**src/rtl/pipe_pkg.sv**
```systemverilog
// Shared pipeline-register constants: default widths, control-field layout and
// the default flush mask used by every pipe_stage_reg instance.
package pipe_pkg;

  localparam int unsigned DATA_W_DEF = 128;
  localparam int unsigned CTRL_W_DEF = 16;
  localparam int unsigned CNT_W_DEF  = 16;

  // Control-field layout for the default 16-bit control word.
  localparam int unsigned CTRL_OP_LSB    = 0;
  localparam int unsigned CTRL_OP_W      = 7;
  localparam int unsigned CTRL_RD_LSB    = 7;
  localparam int unsigned CTRL_RD_W      = 5;
  localparam int unsigned CTRL_FLAGS_LSB = 12;
  localparam int unsigned CTRL_FLAGS_W   = 4;

  typedef struct packed {
    logic [CTRL_FLAGS_W-1:0] flags;
    logic [CTRL_RD_W-1:0]    rd;
    logic [CTRL_OP_W-1:0]    op;
  } ctrl_t;

  // Wide all-ones source; instances truncate it to their CTRL_W (CTRL_W <= 64).
  localparam logic [63:0] CLR_MASK_DEF = '1;

endpackage

```
**src/rtl/pipe_sat_counter.sv**
```systemverilog
// Saturating up-counter.
// Ports: clk, rst_n (async active-low), en_i (count this cycle),
//        cnt_o (registered count, sticks at all ones).
module pipe_sat_counter #(
  parameter int unsigned CNT_W = 16
) (
  input  logic             clk,
  input  logic             rst_n,
  input  logic             en_i,
  output logic [CNT_W-1:0] cnt_o
);

  localparam logic [CNT_W-1:0] CNT_MAX = '1;

  logic [CNT_W-1:0] cnt_q;
  logic [CNT_W-1:0] cnt_d;

  // Next count: increment when enabled, hold at the maximum.
  always_comb begin
    cnt_d = cnt_q;
    if (en_i && (cnt_q != CNT_MAX)) begin
      cnt_d = cnt_q + CNT_W'(1);
    end
  end

  always_ff @(posedge clk or negedge rst_n) begin
    if (!rst_n) begin
      cnt_q <= '0;
    end else begin
      cnt_q <= cnt_d;
    end
  end

  assign cnt_o = cnt_q;

endmodule

```
**src/rtl/pipe_stage_reg.sv**
```systemverilog
// Pipeline stage register with a one-entry skid buffer, flush and stall count.
// Ports: clk, reset (async active-low);
//        in_valid/in_ready/in_data/in_ctrl   - upstream handshake and payload;
//        out_valid/out_ready/out_data/out_ctrl - downstream handshake, registered;
//        flush     - squash both held beats and any beat accepted this cycle;
//        stall_cnt - saturating count of cycles with out_valid && !out_ready.
module pipe_stage_reg
  import pipe_pkg::*;
#(
  parameter int unsigned       DATA_W   = DATA_W_DEF,
  parameter int unsigned       CTRL_W   = CTRL_W_DEF,
  parameter logic [CTRL_W-1:0] CLR_MASK = CTRL_W'(CLR_MASK_DEF),
  parameter int unsigned       CNT_W    = CNT_W_DEF
) (
  input  logic              clk,
  input  logic              reset,
  input  logic              in_valid,
  output logic              in_ready,
  input  logic [DATA_W-1:0] in_data,
  input  logic [CTRL_W-1:0] in_ctrl,
  output logic              out_valid,
  input  logic              out_ready,
  output logic [DATA_W-1:0] out_data,
  output logic [CTRL_W-1:0] out_ctrl,
  input  logic              flush,
  output logic [CNT_W-1:0]  stall_cnt
);

  logic              main_valid_q, main_valid_d;
  logic [DATA_W-1:0] main_data_q,  main_data_d;
  logic [CTRL_W-1:0] main_ctrl_q,  main_ctrl_d;
  logic              skid_valid_q, skid_valid_d;
  logic [DATA_W-1:0] skid_data_q,  skid_data_d;
  logic [CTRL_W-1:0] skid_ctrl_q,  skid_ctrl_d;
  logic              in_ready_q,   in_ready_d;

  logic accept_c;
  logic emit_c;

  assign accept_c = in_valid && in_ready_q;
  assign emit_c   = main_valid_q && out_ready;

  // Next-state for main/skid entries and the registered ready.
  always_comb begin
    main_valid_d = main_valid_q;
    main_data_d  = main_data_q;
    main_ctrl_d  = main_ctrl_q;
    skid_valid_d = skid_valid_q;
    skid_data_d  = skid_data_q;
    skid_ctrl_d  = skid_ctrl_q;

    if (flush) begin
      // Payload is left in place; only the masked control bits are squashed.
      main_valid_d = 1'b0;
      skid_valid_d = 1'b0;
      main_ctrl_d  = main_ctrl_q & ~CLR_MASK;
    end else if (!main_valid_q || emit_c) begin
      if (skid_valid_q) begin
        // in_ready was low, so nothing can be accepted alongside a skid drain.
        main_valid_d = 1'b1;
        main_data_d  = skid_data_q;
        main_ctrl_d  = skid_ctrl_q;
        skid_valid_d = 1'b0;
      end else begin
        main_valid_d = accept_c;
        if (accept_c) begin
          main_data_d = in_data;
          main_ctrl_d = in_ctrl;
        end
      end
    end else if (accept_c) begin
      skid_valid_d = 1'b1;
      skid_data_d  = in_data;
      skid_ctrl_d  = in_ctrl;
    end

    in_ready_d = !skid_valid_d;
  end

  always_ff @(posedge clk or negedge reset) begin
    if (!reset) begin
      main_valid_q <= 1'b0;
      main_data_q  <= '0;
      main_ctrl_q  <= '0;
      skid_valid_q <= 1'b0;
      skid_data_q  <= '0;
      skid_ctrl_q  <= '0;
      in_ready_q   <= 1'b0;
    end else begin
      main_valid_q <= main_valid_d;
      main_data_q  <= main_data_d;
      main_ctrl_q  <= main_ctrl_d;
      skid_valid_q <= skid_valid_d;
      skid_data_q  <= skid_data_d;
      skid_ctrl_q  <= skid_ctrl_d;
      in_ready_q   <= in_ready_d;
    end
  end

  assign out_valid = main_valid_q;
  assign out_data  = main_data_q;
  assign out_ctrl  = main_ctrl_q;
  assign in_ready  = in_ready_q;

  // Back-pressure counter; flush does not clear it.
  pipe_sat_counter #(
    .CNT_W (CNT_W)
  ) u_stall_cnt (
    .clk   (clk),
    .rst_n (reset),
    .en_i  (main_valid_q && !out_ready),
    .cnt_o (stall_cnt)
  );

endmodule

```
**config.mk**
```make
export PLATFORM = asap7
export DESIGN_NAME = pipe_stage_reg
export DESIGN_NICKNAME = d
export VERILOG_FILES = /design/src/rtl/pipe_pkg.sv /design/src/rtl/pipe_sat_counter.sv /design/src/rtl/pipe_stage_reg.sv
export SDC_FILE = /design/constraint.sdc
export NUM_CORES = 1
export LEC_CHECK = 0
export ABC_AREA = 1
export BUFFER_PORTS_ARGS = -buffer_cell BUFx3_ASAP7_75t_R
export CAP_MARGIN = 40
export CORE_ASPECT_RATIO = 1.5
export CORE_MARGIN = 1.5
export CORE_UTILIZATION = 53
export CORNER = BC
export CTS_BUF_LIST = BUFx8_ASAP7_75t_R
export DETAILED_ROUTE_END_ITERATION = 12
export PLACE_DENSITY = 0.78
export SLEW_MARGIN = 20
export SYNTH_ARGS = -nofsm -noshare
export SYNTH_HDL_FRONTEND = slang
export SYNTH_HIERARCHICAL = 1
export SYNTH_MINIMUM_KEEP_SIZE = 0
export SYNTH_SLANG_ARGS = --single-unit
```
**constraint.sdc**
```tcl
# times in ps, capacitances in fF
create_clock -name clk -period 300 [get_ports clk]
set_input_delay 60 -clock clk [delete_from_list [all_inputs] [get_ports clk]]
set_output_delay 60 -clock clk [all_outputs]
set_load 10 [all_outputs]
```
==> results of run 1 <==
## cell usage in the layout, fill, tap and decap left out, types with 13 or more instances in the layout
master	netlist	final
OAI21x1_ASAP7_75t_R	569	569
INVx1_ASAP7_75t_R	459	471
BUFx3_ASAP7_75t_R	44	330
NAND2x1_ASAP7_75t_R	328	326
DFFASRHQNx1_ASAP7_75t_R	307	307
TIEHIx1_ASAP7_75t_R	2	307
NAND3x1_ASAP7_75t_R	148	148
BUFx8_ASAP7_75t_R	0	43
BUFx6f_ASAP7_75t_R	10	20
NOR2x1_ASAP7_75t_R	19	19
XOR2x2_ASAP7_75t_R	13	13
## sequential cells by signal, summed over array words and instances (netlist names)
name	cells
skid_data_q	128
skid_ctrl_q	16
out_data	128
out_valid	1
out_ctrl	16
skid_valid_q	1
u_stall_cnt/cnt_o	16
in_ready	1
## what timing repair did
action | in CTS | in global routing
hold buffers | 1 | 0
hold endpoints to repair | 6 | 0
setup endpoints to repair | 0 | 54
## through the flow
step                      total power, W  setup slack (ps)
after floorplan                  0.00369              94.6
after global placement           0.00413              58.6
after detailed placement         0.00417              58.7
after CTS                        0.00536              65.3
after global routing             0.00551              19.1
final                            0.00535              21.9
## worst max-delay path: cells and delay by family (launching register included)
family,cells,cell delay (ps)
buf+inv,2,70
flops,1,53
simple gates,2,37
compound gates,2,36
## metal layers
layer	wire length, um	up-vias
M2	1980	10400
M1	-	6997
M3	3110	1239
M5	219	0
M6	0	0
M4	738	221
M7	0	-
## layout make-up
type | count | area share
Multi-Input combinational cell | 1101 | 0.386
Sequential cell | 307 | 0.358
Timing Repair Buffer | 361 | 0.108
Inverter | 462 | 0.0626
Tie cell | 307 | 0.0413
Clock buffer | 43 | 0.0231
Tap cell | 204 | 0.0183
Clock inverter | 14 | 0.00197
## power breakdown
group	internal, W	switching (W)	leakage [nW]
registers	0.00172	0.000221	34.6
clock network	0.000656	0.000545	6.81
logic	0.000684	0.00152	109
total	0.00306	0.00228	150
## logic make-up after synthesis
logic type | count (synthesis)
buffers and inverters | 605
AO/OA/AOI/OAI | 575
AND/OR/NAND/NOR | 513
flip-flops | 307
XOR/XNOR | 13
other | 2
## worst min-delay path by stage
stage,from,to,slack (ps)
2_1_floorplan,u_stall_cnt/cnt_o[15]$_DFFE_PN0P_,u_stall_cnt/cnt_o[15]$_DFFE_PN0P_,40
3_3_place_gp,u_stall_cnt/cnt_o[15]$_DFFE_PN0P_,u_stall_cnt/cnt_o[15]$_DFFE_PN0P_,41
3_5_place_dp,u_stall_cnt/cnt_o[2]$_DFFE_PN0P_,u_stall_cnt/cnt_o[2]$_DFFE_PN0P_,42
4_1_cts,reset,out_data[87]$_DFFE_PN0P_,3
5_1_grt,reset,out_data[88]$_DFFE_PN0P_,0.9
6_report,reset,out_data[87]$_DFFE_PN0P_,6
==> reports/qor.json, run 1 <==
{
  "outcome": {"value": "completed"},
  "r2r_setup_slack": {"value": 22, "unit": "ps"},
  "netlist_top_cells_area": {"value": "DFFASRHQNx1_ASAP7_75t_R, OAI21x1_ASAP7_75t_R, NAND2x1_ASAP7_75t_R, NAND3x1_ASAP7_75t_R, INVx1_ASAP7_75t_R"},
  "post_synth_instance_area": {"value": 275, "unit": "um2"},
  "ctsLongestPathBuffers": {"value": 3},
  "port_buffers": {"value": 310},
  "residual_overflow_from_global_routing": {"value": 0},
  "design.die.area": {"value": 668, "unit": "um2"},
  "cts_inserted_buffers": {"value": 35},
  "nFillCells": {"value": 2624},
  "dpl-instance-area": {"value": 315, "unit": "um2"},
  "synth_xor_xnor_area_share": {"value": 0.00757},
  "grt_util_m4": {"value": 0.0334},
  "grt_use_m2": {"value": 0.242},
  "grt_pass1_vias": {"value": 17600},
  "synthDominantAreaCellType": {"value": "DFFASRHQNx1_ASAP7_75t_R"},
  "fp-row-count": {"value": 102},
  "fin_util": {"value": 0.636},
  "post-route-drc-count": {"value": 0},
  "cts-root-buf": {"value": "BUFx8_ASAP7_75t_R"},
  "worst_vdd_drop": {"value": 0.00605, "unit": "V"},
  "unrepaired_setup_endpoints_after_global_routing": {"value": "false"},
  "track_usage": {"value": 0.108},
  "timing.hold.worst.class": {"value": "in -> async"},
  "synthTopCellsByCount": {"value": "OAI21x1_ASAP7_75t_R, INVx1_ASAP7_75t_R, NAND2x1_ASAP7_75t_R"},
  "start_kind": {"value": "flop"},
  "shortest_clock_period_the_worst_path_allows_after_layout": {"value": 278, "unit": "ps"},
  "series_of_cell_instances_along_the_critical_path": {"value": "NOR2x2 > NAND2x2 > BUFx24 > BUFx24 > OAI21x1 > OAI21x1"},
  "timing_hold_violations_final": {"value": 0},
  "synthToLayoutAreaGrowth": {"value": 18.1, "unit": "%"},
  "yosys_register_bits": {"value": 307},
  "die-height": {"value": 30.9, "unit": "um"},
  "worstSetupEndpointType": {"value": "flop"},
  "wirelength": {"value": 6050, "unit": "um"},
  "first_iter_violations": {"value": 340},
  "final_max_slew_viol_count": {"value": 0},
  "max_slew_headroom": {"value": 0.281},
  "syn_area_per_cell": {"value": 0.137, "unit": "um2"},
  "vias_per_cell": {"value": 6.73},
  "synth-compound-area-share": {"value": 0.243},
  "whs": {"value": 6.41, "unit": "ps"},
  "arrival": {"value": 332, "unit": "ps"},
  "grtUsagem3": {"value": 0.226},
  "postCtsSetupRepairBufs": {"value": 0},
  "die_width": {"value": 21.6, "unit": "um"},
  "reg2reg_depth": {"value": 6},
  "wire_length_of_the_first_global_routing_pass": {"value": 9420, "unit": "um"},
  "drt-pass1-iter-count": {"value": 4},
  "critical_path.startpoint": {"value": "out_valid$_DFFE_PN0P_"},
  "slowest_stage": {"value": "DFFASRHQNx1_ASAP7_75t_R"},
  "top_level_ports": {"value": 311},
  "final_min_period_over_clock_period": {"value": 0.927},
  "grt_start_max_net_pins": {"value": 146},
  "synth_top_flop_cell": {"value": "DFFASRHQNx1_ASAP7_75t_R"},
  "synthAdderAreaFrac": {"value": 0},
  "yosysMostFrequentCell": {"value": "OAI21x1_ASAP7_75t_R"},
  "num-nets-final": {"value": 2724},
  "critical_path.reg2reg.endpoint": {"value": "skid_data_q[21]$_DFFE_PN0P_"},
  "gp_congestion": {"value": 0.567},
  "dominant_combinational_cell_family_by_area_after_synthesis": {"value": "compound AO/OA/AOI/OAI gates"},
  "seq_area": {"value": 116, "unit": "um2"},
  "drive_above_1_share": {"value": 0.168},
  "syn_inst": {"value": 2015},
  "cts.htree.levels": {"value": 2},
  "max-cap-violations": {"value": 0},
  "stdcell_count": {"value": 2799},
  "floorplan.core_area": {"value": 512, "unit": "um2"},
  "fin_skew": {"value": 3.97, "unit": "ps"},
  "synthArstFlopShare": {"value": 1.00},
  "power-per-cell-area": {"value": 16400, "unit": "nW/um2"},
  "tightest_slew": {"value": 230, "unit": "ps"},
  "final_area": {"value": 325, "unit": "um2"},
  "clk-insertion-delay-late": {"value": 63, "unit": "ps"},
  "synth_top_area_share": {"value": 0.423},
  "multi_input_comb_area": {"value": 126, "unit": "um2"},
  "r2r_start": {"value": "out_valid$_DFFE_PN0P_"},
  "gr-max-usage-layer": {"value": "M2"},
  "synthSimpleGateAreaFrac": {"value": 0.205},
  "seq_area_frac_synth": {"value": 0.423},
  "insertedDiodeCount": {"value": 0},
  "worst-setup-path-type": {"value": "reg -> reg"},
  "cts.sinks": {"value": 307},
  "drtAntennaViolNets": {"value": 0},
  "synth_warnings": {"value": 33},
  "crit_end": {"value": "skid_data_q[21]$_DFFE_PN0P_"},
  "final.setup.tns": {"value": 0, "unit": "ps"},
  "detail_route.wl_per_cell": {"value": 2.16, "unit": "um"},
  "clock_tree_from_tritoncts": {"value": "built"},
  "worstPathMaxFanout": {"value": 67},
  "worst_setup_hold_path_clk_slew": {"value": 12, "unit": "ps"},
  "cp.required": {"value": 354, "unit": "ps"},
  "vias": {"value": 18800},
  "cts.repair.resized": {"value": 0},
  "leakagePower": {"value": 150, "unit": "nW"},
  "initial_cell_density_of_the_core": {"value": 0.538},
  "critical_path.max_stage_delay": {"value": 53, "unit": "ps"},
  "fmaxAchievable": {"value": 3600, "unit": "MHz"},
  "synth_cell_type_count": {"value": 24},
  "post-dp-hpwl": {"value": 4270, "unit": "um"},
  "placedCellCount": {"value": 2736},
  "setup_violations": {"value": 0}
}
No activity file was read; power rests on OpenSTA's default activity.
==> run 2: changes to the inputs <==
--- a/config.mk
+++ b/config.mk
@@ -9,7 +9,7 @@
 export BUFFER_PORTS_ARGS = -buffer_cell BUFx3_ASAP7_75t_R
 export CAP_MARGIN = 40
 export CORE_ASPECT_RATIO = 1.5
-export CORE_MARGIN = 1.5
+export CORE_MARGIN = 1
 export CORE_UTILIZATION = 53
 export CORNER = BC
 export CTS_BUF_LIST = BUFx8_ASAP7_75t_R
==> run 2 against run 1 <==
  * Hold slack improved by 0.90 ps
  * Utilization fell by 0.37 points
  * Count of clock-buffer cells in the layout fell by 1
  * Via count rose by 0.74%
  * Clock power barely moved
  * Combinational power barely moved
  * Flip-flop and latch count did not move
  * Final cell count rose by 0.61%
  * Largest power group unchanged
==> reports/qor.json, run 2 (same netlist as run 1, synthesis figures left out) <==
{
  "residual_overflow_from_global_routing": {"value": 0},
  "final_min_period_over_clock_period": {"value": 0.798},
  "fin_util": {"value": 0.632},
  "vias": {"value": 19000},
  "cts.htree.levels": {"value": 2},
  "grt_pass1_vias": {"value": 17900},
  "worstSetupEndpointType": {"value": "flop"},
  "max-cap-violations": {"value": 0},
  "start_kind": {"value": "flop"},
  "detail_route.wl_per_cell": {"value": 2.07, "unit": "um"},
  "post-route-drc-count": {"value": 0},
  "cts.sinks": {"value": 307},
  "vias_per_cell": {"value": 6.74},
  "cts_inserted_buffers": {"value": 35},
  "setup_violations": {"value": 0},
  "wire_length_of_the_first_global_routing_pass": {"value": 9320, "unit": "um"},
  "nFillCells": {"value": 2695},
  "r2r_start": {"value": "skid_valid_q$_DFF_PN0_"},
  "worst-setup-path-type": {"value": "reg -> reg"},
  "port_buffers": {"value": 310},
  "critical_path.reg2reg.endpoint": {"value": "out_ctrl[4]$_DFFE_PN0P_"},
  "die_width": {"value": 20.6, "unit": "um"},
  "initial_cell_density_of_the_core": {"value": 0.533},
  "dp_worst_setup_slack": {"value": 59.1, "unit": "ps"},
  "fin_skew": {"value": 3.51, "unit": "ps"},
  "die-height": {"value": 29.9, "unit": "um"},
  "track_usage": {"value": 0.115},
  "top_level_ports": {"value": 311},
  "critical_path.top_delay_family": {"value": "simple AND/OR/NAND/NOR gates"},
  "final.setup.tns": {"value": 0, "unit": "ps"},
  "reg2reg_depth": {"value": 5},
  "wirelength": {"value": 5830, "unit": "um"},
  "final_max_slew_viol_count": {"value": 0},
  "critical_path.startpoint": {"value": "skid_valid_q$_DFF_PN0_"},
  "setup_ws_post_layout": {"value": 60.6, "unit": "ps"},
  "mostFrequentLayoutCell": {"value": "OAI21x1_ASAP7_75t_R"},
  "r2r_setup_slack": {"value": 61, "unit": "ps"},
  "arrival": {"value": 296, "unit": "ps"},
  "num-nets-final": {"value": 2741},
  "worst_setup_hold_path_clk_slew": {"value": 13, "unit": "ps"},
  "synthToLayoutAreaGrowth": {"value": 18.6, "unit": "%"},
  "drt-pass1-iter-count": {"value": 4},
  "critical_path.max_stage_delay": {"value": 54, "unit": "ps"},
  "clock_tree_from_tritoncts": {"value": "built"},
  "max_slew_headroom": {"value": 0.268},
  "fmaxAchievable": {"value": 4180, "unit": "MHz"},
  "timing.hold.worst.class": {"value": "in -> reg"},
  "drtAntennaViolNets": {"value": 0},
  "grt_start_max_net_pins": {"value": 146},
  "whs": {"value": 7.31, "unit": "ps"},
  "fp-row-count": {"value": 103},
  "timing_hold_violations_final": {"value": 0},
  "count_of_buffer_and_inverter_cells_on_the_critical_path": {"value": 1},
  "cp.required": {"value": 356, "unit": "ps"},
  "worst_vdd_drop": {"value": 0.00651, "unit": "V"},
  "tightest_slew": {"value": 234, "unit": "ps"},
  "post-dp-hpwl": {"value": 4230, "unit": "um"},
  "gp_congestion": {"value": 0.573},
  "mostFrequentLayoutCells": {"value": "OAI21x1_ASAP7_75t_R, INVx1_ASAP7_75t_R, BUFx3_ASAP7_75t_R"},
  "unrepaired_setup_endpoints_after_global_routing": {"value": "false"},
  "clk-insertion-delay-late": {"value": 62, "unit": "ps"},
  "cts-root-buf": {"value": "BUFx8_ASAP7_75t_R"},
  "crit_end": {"value": "out_ctrl[4]$_DFFE_PN0P_"},
  "design.die.area": {"value": 616, "unit": "um2"},
  "drive_above_1_share": {"value": 0.173},
  "shortest_clock_period_the_worst_path_allows_after_layout": {"value": 239, "unit": "ps"},
  "crit_top_cell": {"value": "NAND2x1_ASAP7_75t_R"},
  "first_iter_violations": {"value": 281},
  "leakagePower": {"value": 151, "unit": "nW"},
  "outcome": {"value": "completed"},
  "slowest_stage": {"value": "DFFASRHQNx1_ASAP7_75t_R"},
  "stages_on_worst_setup_path": {"value": 5},
  "power-per-cell-area": {"value": 16300, "unit": "nW/um2"},
  "insertedDiodeCount": {"value": 0},
  "series_of_cell_instances_along_the_critical_path": {"value": "BUFx6f > NAND2x1 > OAI21x1 > NAND3x1 > NAND2x1"},
  "cts.repair.resized": {"value": 0},
  "floorplan.core_area": {"value": 517, "unit": "um2"},
  "ctsLongestPathBuffers": {"value": 3},
  "worstPathMaxFanout": {"value": 78}
}
[run 2: changes by cell type in the layout (fill, tap and decap cells not counted), sizes merged]
cell / change
BUF: +16
INV: -1
[run 2: worst min path at each step]
stage,from,end,slack [ps],cells past startpoint
CTS,in_data[38],skid_data_q[38]$_DFFE_PN0P_,4,3
detailed placement,u_stall_cnt/cnt_o[15]$_DFFE_PN0P_,u_stall_cnt/cnt_o[15]$_DFFE_PN0P_,42,1
global placement,u_stall_cnt/cnt_o[15]$_DFFE_PN0P_,u_stall_cnt/cnt_o[15]$_DFFE_PN0P_,42,1
floorplan,u_stall_cnt/cnt_o[15]$_DFFE_PN0P_,u_stall_cnt/cnt_o[15]$_DFFE_PN0P_,40,1
finish,in_ctrl[9],skid_ctrl_q[9]$_DFFE_PN0P_,7,3
global route,in_ctrl[9],skid_ctrl_q[9]$_DFFE_PN0P_,4,3
[run 2: tightest hold or removal path, cell delays in order]
cell	delay (ps)
BUFx3_ASAP7_75t_R	10
INVx1_ASAP7_75t_R	6
OAI21x1_ASAP7_75t_R	6
[run 2: timing repair]
action                                 4_1_cts  5_1_grt
endpoints found under the hold margin       19        0
setup buffers                                0        4
hold buffers                                 1        0
setup endpoints to repair                    0       36
[run 2: metal layers]
layer / vias to the layer above / track usage / wire, um
M1: 7029 / - / -
M2: 10500 / 0.258 / 1990
M3: 1197 / 0.246 / 3000
M4: 205 / 0.0262 / 612
M5: 0 / 0.0309 / 229
M6: 0 / 0 / 0
M7: - / 0 / 0
[run 2: where the power goes]
| part | switching [W] | leakage (nW) | internal, W |
|---|---|---|---|
| logic | 0.00151 | 110 | 0.000688 |
| clock network | 0.000537 | 6.60 | 0.000640 |
| registers | 0.000225 | 34.6 | 0.00172 |
| total | 0.00228 | 151 | 0.00305 |
[run 2: cell type report]
cell class / count / area [um2] / share of cell area
multi-input combinational: 1101 / 126 / 0.385
sequential: 307 / 116 / 0.357
timing repair buffer: 378 / 36.7 / 0.112
inverter: 462 / 20.4 / 0.0624
tie: 307 / 13.4 / 0.0411
clock buffer: 42 / 7.35 / 0.0225
tap: 206 / 6.01 / 0.0184
clock inverter: 13 / 0.569 / 0.00174
[run 2: stage by stage]
stage / std cells / power [W] / cell area [um2]
2_1_floorplan: 2320 / 0.00369 / 289
3_3_place_gp: 2750 / 0.00413 / 316
3_5_place_dp: 2754 / 0.00417 / 317
4_1_cts: 2810 / 0.00534 / 325
5_1_grt: 2816 / 0.00549 / 326
6_report: 2816 / 0.00532 / 326
==> run 3: changes to the inputs <==
--- a/config.mk
+++ b/config.mk
@@ -14,7 +14,7 @@
 export CORNER = BC
 export CTS_BUF_LIST = BUFx8_ASAP7_75t_R
 export DETAILED_ROUTE_END_ITERATION = 12
-export PLACE_DENSITY = 0.78
+export PLACE_DENSITY = 0.81
 export SLEW_MARGIN = 20
 export SYNTH_ARGS = -nofsm -noshare
 export SYNTH_HDL_FRONTEND = slang
==> constraint.sdc (replaced) <==
# times in ps, capacitances in fF
create_clock -name clk -period 214 [get_ports clk]
set_input_delay 42.8 -clock clk [delete_from_list [all_inputs] [get_ports clk]]
set_output_delay 42.8 -clock clk [all_outputs]
set_load 10 [all_outputs]
==> run 3 against run 2 <==
  * Non-clock buffer count is 188 higher
  * Flip-flop and latch count unchanged
  * Critical path depth shrank 3
  * Via count up 4.9%
  * Count of clock-buffer cells in the layout fell by 4
  * Setup slack worse by 52 ps
  * Sequential power increased by 39%
==> reports/qor.json, run 3 (same netlist as run 1, synthesis figures left out) <==
{
  "drtAntennaViolNets": {"value": 0},
  "final_area": {"value": 340, "unit": "um2"},
  "cell_internal_pwr": {"value": 0.00426, "unit": "W"},
  "power.sequential.fraction": {"value": 0.363},
  "num-nets-final": {"value": 2929},
  "gp_congestion": {"value": 0.588},
  "cts.repair.resized": {"value": 0},
  "r2r_setup_slack": {"value": 9, "unit": "ps"},
  "post-dp-hpwl": {"value": 4440, "unit": "um"},
  "power_switching_share": {"value": 0.432},
  "residual_overflow_from_global_routing": {"value": 0},
  "die-height": {"value": 29.9, "unit": "um"},
  "drive_above_1_share": {"value": 0.228},
  "first_iter_violations": {"value": 439},
  "design.die.area": {"value": 616, "unit": "um2"},
  "timing.hold.worst.class": {"value": "in -> reg"},
  "nFillCells": {"value": 2437},
  "max-cap-violations": {"value": 0},
  "fin_skew": {"value": 3.87, "unit": "ps"},
  "initial_cell_density_of_the_core": {"value": 0.533},
  "timing_hold_violations_final": {"value": 0},
  "final_max_slew_viol_count": {"value": 0},
  "slowest_stage": {"value": "DFFASRHQNx1_ASAP7_75t_R"},
  "final.setup.tns": {"value": 0, "unit": "ps"},
  "port_buffers": {"value": 310},
  "wirelength": {"value": 6110, "unit": "um"},
  "shortest_clock_period_the_worst_path_allows_after_layout": {"value": 206, "unit": "ps"},
  "vias": {"value": 19900},
  "max_slew_headroom": {"value": 0.387},
  "mostFrequentLayoutCells": {"value": "OAI21x1_ASAP7_75t_R, INVx1_ASAP7_75t_R, BUFx3_ASAP7_75t_R"},
  "track_usage": {"value": 0.120},
  "worstSetupEndpointType": {"value": "primary output"},
  "power.clock.fraction": {"value": 0.213},
  "floorplan.core_area": {"value": 517, "unit": "um2"},
  "die_width": {"value": 20.6, "unit": "um"},
  "power-per-cell-area": {"value": 22100, "unit": "nW/um2"},
  "worst-setup-path-type": {"value": "reg -> out"},
  "worstPathMaxFanout": {"value": 3},
  "final_min_period_over_clock_period": {"value": 0.961},
  "setup_violations": {"value": 0},
  "tightest_slew": {"value": 196, "unit": "ps"},
  "series_of_cell_instances_along_the_critical_path": {"value": "INVx1 > BUFx3"},
  "cts-root-buf": {"value": "BUFx8_ASAP7_75t_R"},
  "cts_inserted_buffers": {"value": 35},
  "whs": {"value": 2.85, "unit": "ps"},
  "dpl-instance-area": {"value": 320, "unit": "um2"},
  "switchingPower": {"value": 0.00324, "unit": "W"},
  "start_kind": {"value": "flop"},
  "arrival": {"value": 163, "unit": "ps"},
  "cts.htree.levels": {"value": 2},
  "drt-pass1-iter-count": {"value": 4},
  "worst_setup_hold_path_clk_slew": {"value": 13, "unit": "ps"},
  "synthToLayoutAreaGrowth": {"value": 23.6, "unit": "%"},
  "grt_pass1_vias": {"value": 18900},
  "detail_route.wl_per_cell": {"value": 2.03, "unit": "um"},
  "fmaxAchievable": {"value": 4860, "unit": "MHz"},
  "outcome": {"value": "completed"},
  "cts.sinks": {"value": 307},
  "clock_tree_from_tritoncts": {"value": "built"},
  "fp-row-count": {"value": 103},
  "pwr-share-comb": {"value": 0.424},
  "worst_vdd_drop": {"value": 0.00950, "unit": "V"},
  "clk-insertion-delay-late": {"value": 62, "unit": "ps"},
  "unrepaired_setup_endpoints_after_global_routing": {"value": "false"},
  "grt_start_max_net_pins": {"value": 83},
  "post-route-drc-count": {"value": 0},
  "mostFrequentLayoutCell": {"value": "OAI21x1_ASAP7_75t_R"},
  "cp.required": {"value": 171, "unit": "ps"},
  "vias_per_cell": {"value": 6.62},
  "wire_length_of_the_first_global_routing_pass": {"value": 9690, "unit": "um"},
  "top_level_ports": {"value": 311},
  "leakagePower": {"value": 161, "unit": "nW"},
  "insertedDiodeCount": {"value": 0},
  "critical_path.max_stage_delay": {"value": 51, "unit": "ps"},
  "ctsLongestPathBuffers": {"value": 3}
}
run 3: cell types whose count changed in the layout (fill, tap and decap cells not counted), sizes merged:
cell  previous run  this run
INV            475       483
BUF            420       604
run 3: area by class of cell:
| class | instances | area (um2) | share of cell area |
|---|---|---|---|
| clock inverter | 21 | 0.991 | 0.00291 |
| clock buffer | 38 | 6.65 | 0.0195 |
| timing repair buffer | 566 | 50.8 | 0.149 |
| tap | 206 | 6.01 | 0.0177 |
| tie | 307 | 13.4 | 0.0395 |
| sequential | 307 | 116 | 0.342 |
| inverter | 462 | 20.4 | 0.0599 |
| multi-input combinational | 1101 | 126 | 0.369 |
run 3: power groups by stage:
stage / Sequential, W / Combinational (W) / Clock, W
floorplan: 0.00273 / 0.00244 / 0
global placement: 0.00275 / 0.00307 / 0
detailed placement: 0.00276 / 0.00311 / 0
CTS: 0.00272 / 0.00318 / 0.00161
global route: 0.00275 / 0.00331 / 0.00167
finish: 0.00272 / 0.00318 / 0.00160
run 3: worst paths after layout:
kind | startpoint | to | cells past startpoint
max | u_stall_cnt/cnt_o[2]$_DFFE_PN0P_ | stall_cnt[2] | 2
min | in_ctrl[2] | skid_ctrl_q[2]$_DFFE_PN0P_ | 4
max reg2reg | skid_valid_q$_DFF_PN0_ | out_data[15]$_DFFE_PN0P_ | 6
min reg2reg | u_stall_cnt/cnt_o[15]$_DFFE_PN0P_ | u_stall_cnt/cnt_o[15]$_DFFE_PN0P_ | 1
max in group asynchronous | reset | out_data[15]$_DFFE_PN0P_ | 4
min in group asynchronous | reset | skid_data_q[80]$_DFFE_PN0P_ | 3
run 3: repair_timing:
action	in CTS	in global routing
hold buffers	158	2
endpoints found under the setup margin	1	43
pin swaps	0	25
gates cloned	0	1
endpoints found under the hold margin	175	2
setup buffers	1	3
run 3: metal layers:
metal  routed length [um]  vias to the layer above  track usage  part of all wire
M1                      -                     7409            -                 -
M2                   1980                    11000        0.261              0.32
M3                   3230                     1303        0.263              0.53
M4                    674                      202       0.0290              0.11
M5                    216                        0       0.0290             0.035
M6                      0                        0            0                 0
M7                      0                        -            0                 0
run 3: worst max-delay path: cells and delay by family (launching register included):
kind,cells,cell delay [ps]
buffers and inverters,2,48
DFF,1,51
run 3: stage by stage:
| stage | power, W | cells | worst slack, ps | util |
|---|---|---|---|---|
| final | 0.00751 | 3008 | 8.29 | 0.659 |
| after global placement | 0.00582 | 2784 | 10.3 | 0.620 |
| after global routing | 0.00773 | 3008 | 0.0889 | 0.659 |
| after floorplan | 0.00517 | 2320 | 8.64 | - |
| after detailed placement | 0.00587 | 2784 | 6.99 | 0.620 |
| after CTS | 0.00752 | 3002 | 4.20 | 0.657 |
